===== config.mk =====
export PLATFORM = ihp-sg13g2
export DESIGN_NAME = imem_loader
export DESIGN_NICKNAME = d
export VERILOG_FILES = /design/src/rtl/imem_loader.sv
export SDC_FILE = /design/constraint.sdc
export NUM_CORES = 1
export LEC_CHECK = 0
export BUFFER_PORTS_ARGS = -buffer_cell sg13g2_buf_2
export CORE_ASPECT_RATIO = 0.75
export CORE_UTILIZATION = 51
export DETAILED_ROUTE_END_ITERATION = 6
export PLACE_DENSITY_LB_ADDON = 0.08
export SYNTH_ARGS = -nofsm -noshare
export SYNTH_HDL_FRONTEND = slang
export SYNTH_SLANG_ARGS = --single-unit

===== constraint.sdc =====
create_clock -name clock -period 1.5 [get_ports clock]
set_input_delay 0.225 -clock clock [delete_from_list [all_inputs] [get_ports clock]]
set_output_delay 0.225 -clock clock [all_outputs]
set_load 0.01 [all_outputs]

===== src/rtl/imem_loader.sv =====
// Loads a length-prefixed byte stream into instruction memory while holding the CPU.
// Latency: imem_we one cycle after a word's low byte, done one cycle after the last write.
// Backpressure: byte_ready drops during WRITE and in IDLE/DONE/ERR; bytes move only on valid & ready.
module imem_loader #(
  parameter int ADDR_W = 10
) (
  input  logic              clock,
  input  logic              reset_n,
  input  logic              start,
  input  logic [7:0]        byte_in,
  input  logic              byte_valid,
  output logic              byte_ready,
  output logic              imem_we,
  output logic [ADDR_W-1:0] imem_addr,
  output logic [15:0]       imem_wdata,
  output logic              cpu_hold,
  output logic              busy,
  output logic              done,
  output logic              error
);

  typedef enum logic [2:0] {
    IDLE    = 3'd0,
    CNT_HI  = 3'd1,
    CNT_LO  = 3'd2,
    DATA_HI = 3'd3,
    DATA_LO = 3'd4,
    WRITE   = 3'd5,
    DONE    = 3'd6,
    ERR     = 3'd7
  } state_t;

  state_t      state, state_nxt;
  logic [15:0] cnt;
  logic [15:0] cnt_full;
  logic        xfer;
  logic        idle_like;
  logic        last_word;
  logic        cnt_too_big;

  assign xfer      = byte_valid & byte_ready;
  assign idle_like = (state == IDLE) || (state == DONE) || (state == ERR);
  // Length decision uses the low byte on the wire, so it is made in the same cycle it arrives.
  assign cnt_full    = {cnt[15:8], byte_in};
  assign cnt_too_big = 32'(cnt_full) > (32'd1 << ADDR_W);
  // Compared as addr+1 == N in 32 bits so N = 2^ADDR_W needs no wrap in the address counter.
  assign last_word   = (32'(imem_addr) + 32'd1) == 32'(cnt);

  always_comb begin
    state_nxt  = state;
    byte_ready = 1'b0;
    imem_we    = 1'b0;
    busy       = 1'b0;
    done       = 1'b0;
    error      = 1'b0;
    cpu_hold   = 1'b1;
    case (state)
      IDLE: begin
        if (start) state_nxt = CNT_HI;
      end
      CNT_HI: begin
        byte_ready = 1'b1;
        busy       = 1'b1;
        if (xfer) state_nxt = CNT_LO;
      end
      CNT_LO: begin
        byte_ready = 1'b1;
        busy       = 1'b1;
        if (xfer) begin
          if (cnt_full == 16'd0)  state_nxt = DONE;
          else if (cnt_too_big)   state_nxt = ERR;
          else                    state_nxt = DATA_HI;
        end
      end
      DATA_HI: begin
        byte_ready = 1'b1;
        busy       = 1'b1;
        if (xfer) state_nxt = DATA_LO;
      end
      DATA_LO: begin
        byte_ready = 1'b1;
        busy       = 1'b1;
        if (xfer) state_nxt = WRITE;
      end
      WRITE: begin
        imem_we   = 1'b1;
        busy      = 1'b1;
        state_nxt = last_word ? DONE : DATA_HI;
      end
      DONE: begin
        done     = 1'b1;
        cpu_hold = 1'b0;
        if (start) state_nxt = CNT_HI;
      end
      ERR: begin
        error = 1'b1;
        if (start) state_nxt = CNT_HI;
      end
      default: state_nxt = IDLE;
    endcase
  end

  always_ff @(posedge clock or negedge reset_n) begin
    if (!reset_n) begin
      state <= IDLE;
    end else begin
      state <= state_nxt;
    end
  end

  always_ff @(posedge clock or negedge reset_n) begin
    if (!reset_n) begin
      cnt        <= 16'd0;
      imem_addr  <= '0;
      imem_wdata <= 16'd0;
    end else begin
      if (idle_like && start) begin
        imem_addr <= '0;
      end
      case (state)
        CNT_HI:  if (xfer) cnt[15:8] <= byte_in;
        CNT_LO:  if (xfer) cnt <= cnt_full;
        DATA_HI: if (xfer) imem_wdata[15:8] <= byte_in;
        DATA_LO: if (xfer) imem_wdata[7:0] <= byte_in;
        WRITE:   if (!last_word) imem_addr <= imem_addr + {{(ADDR_W-1){1'b0}}, 1'b1};
        default: ;
      endcase
    end
  end

endmodule


==> results.md, run 1 <==
* Slowest stage delay, CP at 0.21 ns
* Largest family of logic cells by synthesized area: multiplexers
* Leakage at 211 nW
* Hold Violations, Final at 0
* Die W at 140 microns
* CP delay by family, top: simple AND/OR/NAND/NOR gates
* Ys flop type: dfrbpq_1
* DR vias at 1,799
* Worst Tran Pin Value at 0.264 ns
* Antenna Cells at 0
* FP Rows at 20
* Share of layout cells above drive strength 1 at 22.1%
* WHS at 0.219 ns
* Vias in the first global route at 1,910
* Post-synthesis sequential area ratio at 52.0%
* Area delta synth->final at 17.5%
* Nets at 309
* Core Region at 0.00791 sq mm
* Synth top area cells: dfrbpq_1 52%, mux2_1 17%, xnor2_1 3.4%, a21o_1 3.0%, nand2_1 2.6%
* Netlist Area Pre-Place at 0.00424 sq mm
* Post-Route WL at 7570 microns
* Hold Crit Class: primary input to flip-flop
* Reg2reg setup slack at 0.05 ns
* Yosys cell types at 29
* CTS clk-pin slew, worst paths at 0.05 ns
* Max Fclk at 690 MHz
* Initial core utilization at 53.6%
* Taps Inserted at 0
* Overflow after GRT at 0
* RSZ-0062 raised after global routing: true
* DRC at 0
* Die area at 0.0160 sq mm
* Worst slew margin at 89.5%
* Critical-path maximum fanout at 8
* Crit share post-route at 96.7%
* Syn Nets at 227
* Sink Count at 45
* Crit path kind: flip-flop to flip-flop
* Post-Syn Instances at 215
* Die H at 114 microns
* Hold Path Depth at 2
* Overall power at 4.51 mW
* Req. time, crit path at 1.61 ns
* Yosys top cell area share at 52.0%
* CP endpoint kind: flip-flop
* Mux share of post-synthesis cell area at 16.7%
* Max-fanout violation count at 0
* Largest net degree at the start of global routing at 9
* Status: complete, no violations
* Most frequent cell after synthesis: dfrbpq_1
* Max_cap viols at 0
* Initial antenna violation count at 0
* Multi-input gate area at 0.00192 sq mm
* Critical path's slowest cell: dfrbpq_2
* Slew Limit Fails at 0
* Critical path depth at 8
* Post-route cell area at 0.00498 sq mm
* Startpoint of the worst hold path: byte_in[4]
* Worst-Skew Late Latency at 0.23 ns
* Post-Syn Area per Cell at 19.7 sq um
* CP Cell Sequence: and4_1 > buf_1 > xnor2_1 > nand2_1 > nor4_2 > a21o_2 > and2_2 > a21o_1
* TritonCTS Buffers at 9
* Setup-failing EPs final at 0
* Clock buffer depth at 2
* IO Count at 44
* R2r worst-path depth at 8
* Root buffer cell: buf_4
* Fin crit period at 1.45 ns
* Overall routing resource usage at 6.78%
* Synthesis-stage register bit count at 45
* Post-Route Setup TNS at 0 ns
* Xor/xnor share of the synthesized area at 4.45%
* Number of antenna-violating nets in the routed design at 0
* I/O Buffers at 43
* Startpoint types: flip-flop
* Vias per cell at 6.04
* CP bufs+invs at 1
* Total placed cells including tap cells at 283
* CTS tree: built
* 1st-iter DRT viols at 52
* Post-synthesis compound-gate area fraction at 8.17%
* Synth warn at 1
* R2r endpoint: imem_addr[3]
* GP Congestion at 0.508
* First-pass GRT wire length at 11,800 microns
* Initial DRT Pass Iterations at 4
* Clock skew at 0.00502 ns
* Post-synth top cells: 45 x dfrbpq_1, 39 x mux2_1, 15 x nand2_1, 12 x nor2_1
* Leading area contributor after synthesis: dfrbpq_1
* Non-filler cells, final at 298
* DP Area at 0.00478 sq mm
* H-tree levels at 3
* Fillers at 397
* Power per cell area at 905 mW/mm^2
* Hold EP: cnt[12]
* Maximum VDD drop at 11,100 uV
* Register area at 0.00221 sq mm
* Avg WL per Cell at 25.4 microns
* CP arrival at 1.56 ns
* Reg-to-Reg Start: imem_addr[3]
* Simple-gate share of the synthesized area at 15.6%
* Detailed placement HPWL at 5710 microns
## state kept, by name, summed over array words and instances (netlist names)
signal	cells
cnt	16
imem_addr	10
imem_wdata	16
state	3
## cells in the final DEF (no fill, tap or decap), types with 9 or more instances in the layout
master / n
buf_2: 45
dfrbpq_1: 40
mux2_1: 39
buf_1: 32
nand2_1: 15
nor2_1: 12
buf_4: 11
xnor2_1: 10
o21ai_1: 10
a21o_1: 10
inv_1: 9
## cell type report
type	count	area share [%]
inverter	6	0.655
timing repair buffer	79	13.4
clock buffer	9	2.62
clock inverter	3	0.328
sequential	45	44.4
multi-input combinational	156	38.6
## report_power, final
group | total (mW) | switching (mW) | internal (mW)
registers | 2.54 | 0.218 | 2.32
logic | 1.47 | 0.667 | 0.806
clock network | 0.496 | 0.269 | 0.227
total | 4.51 | 1.15 | 3.35
## per-layer routing
metal | wire length, microns | global-route usage, % | vias up
Metal2 | 3690 | 15.4 | 802
Metal5 | 8 | 0 | -
Metal3 | 3760 | 12.1 | 25
Metal4 | 111 | 0.121 | 6
Metal1 | - | - | 966
## what timing repair did
item                                    4_1_cts  5_1_grt
setup buffers                                 0        3
endpoints found under the hold margin         0        0
gates resized for setup                       1        8
hold buffers                                  0        0
endpoints found under the setup margin        8       11
pin swaps                                     0       10
## cell families after synthesis
logic type             after synthesis
multiplexers                        39
AND/OR/NAND/NOR                     72
AO/OA/AOI/OAI                       32
XOR/XNOR                            13
buffers and inverters               14
flip-flops                          45
## worst max-delay path by stage
stage,slack [ns],endpoint,startpoint
2_1_floorplan,0.001,imem_addr[4],imem_addr[2]
3_3_place_gp,-0.0003,imem_addr[0],imem_addr[3]
3_5_place_dp,-0.02,imem_addr[8],imem_addr[3]
4_1_cts,0.007,imem_addr[1],imem_addr[3]
5_1_grt,-0.06,imem_addr[3],imem_addr[3]
6_report,0.05,imem_addr[3],imem_addr[3]
## through the flow
step	setup slack (ns)	utilization [%]
after floorplan	0.00143	-
after detailed placement	-0.0237	60.5
after CTS	0.00724	62.4
after global placement	-0.000326	60.5
final	0.0501	63.0
after global routing	-0.0567	63.0
Power figures use the tool's default switching activity.
==> inputs of run 2 (changes only) <==
--- a/config.mk
+++ b/config.mk
@@ -10,6 +10,7 @@
 export CORE_UTILIZATION = 51
 export DETAILED_ROUTE_END_ITERATION = 6
 export PLACE_DENSITY_LB_ADDON = 0.08
+export SETUP_SLACK_MARGIN = 0.2
 export SYNTH_ARGS = -nofsm -noshare
 export SYNTH_HDL_FRONTEND = slang
 export SYNTH_SLANG_ARGS = --single-unit
==> results.md, run 2 (synthesis gave the netlist of run 1 again) <==
* First-pass GRT wire length at 12,500 microns (+5.9%)
* Slew Limit Fails at 0 (unchanged)
* Taps Inserted at 0 (unchanged)
* Antenna Cells at 0 (unchanged)
* Initial DRT Pass Iterations at 4 (unchanged)
* Core Region at 0.00791 sq mm (unchanged)
* H-tree levels at 3 (unchanged)
* Worst slew margin at 89.7% (+0.25 points)
* Vias per cell at 5.83 (-3.5%)
* Overall routing resource usage at 7.12% (+0.33 points)
* Clock buffer depth at 2 (unchanged)
* Clock skew at 0.00782 ns (+0.00279 ns)
* Commonest cells after routing, fill and taps aside: 50 x buf_2, 43 x buf_1, 39 x mux2_1, 39 x dfrbpq_1, 13 x nand2_1
* Multi-input gate area at 0.00193 sq mm (+0.28%)
* DRC at 0 (unchanged)
* RSZ-0062 raised after global routing: true
* Max_cap viols at 0 (unchanged)
* Critical path's slowest cell: dfrbpq_2
* CP endpoint kind: flip-flop
* Critical-path maximum fanout at 4 (-4)
* Root buffer cell: buf_4
* GP Congestion at 0.503 (-0.95%)
* Overflow after GRT at 0 (unchanged)
* Reg2reg setup slack at 0.02 ns (-0.03 ns)
* IO Count at 44 (unchanged)
* Share of layout cells above drive strength 1 at 23.9% (+1.7 points)
* Die W at 140 microns (unchanged)
* TritonCTS Buffers at 9 (unchanged)
* Initial core utilization at 53.6% (unchanged)
* Most common cell after layout, fill and taps aside: buf_2
* Maximum VDD drop at 5330 uV (-52%)
* CTS clk-pin slew, worst paths at 0.05 ns (about the same)
* Post-CTS Hold Fix Bufs at 0 (unchanged)
* Worst Tran Pin Value at 0.258 ns (-0.00636 ns)
* Finished Core Util at 64.8% (+1.8 points)
* Die H at 114 microns (unchanged)
* Crit share post-route at 98.6% (+2.0 points)
* Metal2 Routed Length at 4200 microns (+14%)
* Number of antenna-violating nets in the routed design at 0 (unchanged)
* Pre-CTS setup slack at -0.0365 ns (-0.0128 ns)
* CP arrival at 1.59 ns (+0.03 ns)
* Max Fclk at 676 MHz (-2.0%)
* Worst-Skew Late Latency at 0.23 ns (about the same)
* Sink Count at 45 (unchanged)
* DR vias at 1,830 (+1.7%)
* CTS tree: built
* Startpoint types: flip-flop
* Initial antenna violation count at 0 (unchanged)
* Crit path kind: flip-flop to flip-flop
* Regs by FF count: cnt: 16 flops, imem_wdata: 16 flops, imem_addr: 10 flops
* Setup WS post-layout at 0.0206 ns (-0.0295 ns)
* CP delay by family, top: simple AND/OR/NAND/NOR gates
* Slowest stage delay, CP at 0.21 ns (about the same)
* Metal4 WL at 114 microns (+2.7%)
* 1st-iter DRT viols at 59 (+13%)
* I/O Buffers at 43 (unchanged)
* Max-fanout violation count at 0 (unchanged)
* Register area at 0.00222 sq mm (about the same)
* Vias in the first global route at 1,910 (unchanged)
* CP bufs+invs at 4 (+3)
* Area delta synth->final at 20.9%
* Hold Violations, Final at 0 (unchanged)
* Leakage at 202 nW (-4.7%)
* Detailed placement HPWL at 5900 microns (+3.4%)
* FP Rows at 20 (unchanged)
* Largest net degree at the start of global routing at 9 (unchanged)
* Most frequent CP cell: buf_1
* Nets at 321 (+3.9%)
* Avg WL per Cell at 24.9 microns (-1.8%)
* Hold Crit Class: primary input to flip-flop
* CP Cell Sequence: and4_1 > nand3_1 > buf_1 > mux2_1 > nor4_2 > buf_1 > buf_1 > buf_1 > nand2_1 > nand3_1 > nand3_1
* Metal3 WL at 3520 microns (-6.5%)
* Fin crit period at 1.48 ns (+0.0295 ns)
* Setup-failing EPs final at 0 (unchanged)
* Die area at 0.0160 sq mm (unchanged)
* Status: complete, no violations
* Post-Route WL at 7830 microns (+3.4%)
* Req. time, crit path at 1.61 ns (about the same)
* Power per cell area at 891 mW/mm^2 (-1.5%)
* Fillers at 409 (+3.0%)
* Overall power at 4.57 mW (+1.3%)
[run 2: changes by cell type in the layout (fill, tap and decap cells not counted), moves of 2 or more]
cell / previous run / this run
nand2_2: 0 / 2
nor3_2: 2 / 0
buf_2: 45 / 50
nand2_1: 15 / 13
nor3_1: 4 / 6
buf_1: 32 / 43
[run 2: worst reg2reg max path, delay by kind of cell, from the launching register on]
| family | cells | stage delay [ns] |
|---|---|---|
| DFF | 1 | 0.21 |
| muxes | 1 | 0.14 |
| and+or+nand+nor | 6 | 0.68 |
| buffers and inverters | 4 | 0.32 |
[run 2: layer usage]
layer,vias to the layer above,share of wire (%),GRT usage (%)
Metal1,991,-,-
Metal2,816,54,18.2
Metal3,23,45,11.2
Metal4,0,1.5,0
Metal5,-,0,0
[run 2: layout make-up]
cell class | instances | area share, %
clock inverters | 3 | 0.319
flip-flops and latches | 45 | 43.2
multi-input cells | 156 | 37.6
clock buffers | 13 | 3.12
inverters | 6 | 0.637
repair buffers | 91 | 15.1
[run 2: stage by stage]
step,std cells,hold WS (ns),instance area (sq um),setup TNS [ns]
floorplan,215,0.297,4250,0
global placement,279,0.307,4770,0
detailed placement,279,0.308,4770,-0.247
CTS,311,0.207,5070,0
global route,314,0.190,5130,-0.343
finish,314,0.218,5130,0
[run 2: worst paths after layout]
check,start,to,cells past startpoint
min,byte_in[4],imem_wdata[12],2
max reg2reg,imem_addr[3],state[0],11
min in group asynchronous,reset_n,state[1],1
min reg2reg,imem_wdata[9],imem_wdata[9],1
max in group asynchronous,reset_n,imem_addr[2],3
max,imem_addr[3],state[0],11
[run 2: repair_timing]
item / 4_1_cts / 5_1_grt
pin swaps: 10 / 6
setup endpoints to repair: 12 / 21
setup buffers: 16 / 3
resized for setup: 2 / 9
[run 2: where the power goes]
| part | switching, mW | internal [mW] | total (mW) |
|---|---|---|---|
| Sequential | 0.228 | 2.33 | 2.56 |
| Combinational | 0.664 | 0.818 | 1.48 |
| Clock | 0.272 | 0.256 | 0.529 |
==> inputs of run 3 (changes only) <==
--- a/config.mk
+++ b/config.mk
@@ -6,8 +6,10 @@
 export NUM_CORES = 1
 export LEC_CHECK = 0
 export BUFFER_PORTS_ARGS = -buffer_cell sg13g2_buf_2
+export CELL_PAD_IN_SITES_DETAIL_PLACEMENT = 0
+export CELL_PAD_IN_SITES_GLOBAL_PLACEMENT = 2
 export CORE_ASPECT_RATIO = 0.75
-export CORE_UTILIZATION = 51
+export CORE_UTILIZATION = 35
 export DETAILED_ROUTE_END_ITERATION = 6
 export PLACE_DENSITY_LB_ADDON = 0.08
 export SETUP_SLACK_MARGIN = 0.2
==> results.md, run 3 (synthesis gave the netlist of run 1 again) <==
* CP Cell Sequence: and4_1 > nand3_1 > buf_1 > buf_1 > buf_1 > buf_1 > buf_1 > buf_1 > buf_1 > buf_1 > buf_1 > buf_1 > nand2_1 > a21oi_1 > a21o_1
* Worst-Skew Late Latency at 0.23 ns (about the same)
* RSZ-0062 raised after global routing: true
* Commonest cells after routing, fill and taps aside: 48 x buf_2, 47 x buf_1, 39 x mux2_1, 39 x dfrbpq_1, 13 x nand2_1
* Status: complete, no violations
* Die H at 130 microns (+14%)
* Max-fanout violation count at 0 (unchanged)
* Crit path kind: flip-flop to flip-flop
* CP delay by family, top: buffers and inverters
* CP endpoint kind: flip-flop
* Largest net degree at the start of global routing at 9 (unchanged)
* DR vias at 1,829 (-0.055%)
* Critical path's slowest cell: dfrbpq_2
* H-tree levels at 3 (unchanged)
* Most frequent CP cell: buf_1
* Post-Route Setup TNS at 0 ns (unchanged)
* Core Region at 0.0115 sq mm (+45%)
* Clock buffer depth at 2 (unchanged)
* CTS clk-pin slew, worst paths at 0.05 ns (about the same)
* Avg WL per Cell at 25.5 microns (+2.2%)
* Initial antenna violation count at 0 (unchanged)
* Hold Violations, Final at 0 (unchanged)
* Antenna Cells at 0 (unchanged)
* Initial DRT Pass Iterations at 4 (unchanged)
* Fin crit period at 1.48 ns (+0.00314 ns)
* Overall routing resource usage at 5.39% (-1.7 points)
* Crit share post-route at 98.8% (+0.21 points)
* Vias per cell at 5.81 (-0.37%)
* Slew Limit Fails at 0 (unchanged)
* DRC at 0 (unchanged)
* Overflow after GRT at 0 (unchanged)
* Max_cap viols at 0 (unchanged)
* Leakage at 423 nW (+110%)
* Setup-failing EPs final at 0 (unchanged)
* Max Fclk at 675 MHz (-0.21%)
* I/O Buffers at 43 (unchanged)
* Initial core utilization at 36.9% (-17 points)
* FP Rows at 24 (+20%)
* Post-Route WL at 8030 microns (+2.6%)
* Overall power at 4.58 mW (+0.39%)
* Power per cell area at 896 mW/mm^2 (+0.61%)
* Startpoint types: flip-flop
* Post-CTS Hold Fix Bufs at 0 (unchanged)
* Hold Crit Class: primary input to flip-flop
* Worst Tran Pin Value at 0.266 ns (+0.00768 ns)
* Share of layout cells above drive strength 1 at 22.9% (-1.0 points)
* Detailed placement HPWL at 6150 microns (+4.2%)
* Req. time, crit path at 1.62 ns (about the same)
* Clock skew at 0.00756 ns (-0.000256 ns)
* Worst slew margin at 89.4% (-0.31 points)
* Slowest stage delay, CP at 0.20 ns (about the same)
* Vias in the first global route at 2,053 (+7.5%)
* GP Congestion at 0.477 (-5.2%)
* Die W at 162 microns (+16%)
* Most common cell after layout, fill and taps aside: buf_2
* First-pass GRT wire length at 13,000 microns (+3.4%)
* Maximum VDD drop at 9100 uV (+71%)
* Sink Count at 45 (unchanged)
* Number of antenna-violating nets in the routed design at 0 (unchanged)
* 1st-iter DRT viols at 66 (+12%)
* Root buffer cell: buf_4
* Critical-path maximum fanout at 4 (unchanged)
* CTS tree: built
* TritonCTS Buffers at 9 (unchanged)
* Nets at 322 (+0.31%)
* Die area at 0.0211 sq mm (+32%)
* Taps Inserted at 0 (unchanged)
* IO Count at 44 (unchanged)
* CP arrival at 1.60 ns (about the same)
* CP bufs+invs at 10 (+6)
* Area delta synth->final at 20.6%
* Regs by FF count: cnt: 16 flops, imem_wdata: 16 flops, imem_addr: 10 flops
-- run 3: changes by cell type in the layout (fill, tap and decap cells not counted) --
cell     before  now
buf_2        50   48
nor3_2        0    1
buf_8         1    0
a21oi_1       6    7
buf_1        43   47
nor3_1        6    5
a21oi_2       1    0
-- run 3: per-stage QoR --
step	cell area [sq um]	std cells	hold slack (ns)	util, %	setup WS, ns
after floorplan	4250	215	0.297	-	0.0402
after global placement	4820	287	0.306	41.9	0.00928
after detailed placement	4820	287	0.307	41.9	-0.0434
after CTS	5100	314	0.206	44.3	0.0333
after global routing	5110	315	0.194	44.5	-0.0786
final	5110	315	0.216	44.5	0.0174
-- run 3: final timing paths --
kind	from	to	slack, ns	cells after the start
max reg2reg	imem_addr[3]	imem_addr[6]	0.02	15
min in group asynchronous	reset_n	cnt[8]	0.23	1
max in group asynchronous	reset_n	imem_wdata[3]	0.87	3
min reg2reg	imem_wdata[0]	imem_wdata[0]	0.32	1
min	byte_in[7]	cnt[15]	0.22	2
max	imem_addr[3]	imem_addr[6]	0.02	15
-- run 3: what timing repair did --
action,CTS,global route
setup buffers,11,1
pin swaps,11,2
endpoints found under the setup margin,13,32
cloned,0,0
gates resized for setup,7,4
hold endpoints to repair,0,0
-- run 3: final cells by class --
type	count	area, sq um
inverters	6	32.7
flip-flops and latches	45	2220
repair buffers	92	762
clock inverters	3	16.3
multi-input cells	156	1930
clock buffers	13	160
fillers	699	6380
-- run 3: power breakdown --
part | internal (mW) | switching [mW]
registers | 2.33 | 0.222
logic | 0.820 | 0.673
clock network | 0.257 | 0.286
-- run 3: per-layer routing --
layer   GRT usage, %  wire length [microns]
Metal2          11.9                   3960
Metal5             0                      7
Metal4             0                      3
Metal3          9.81                   4050
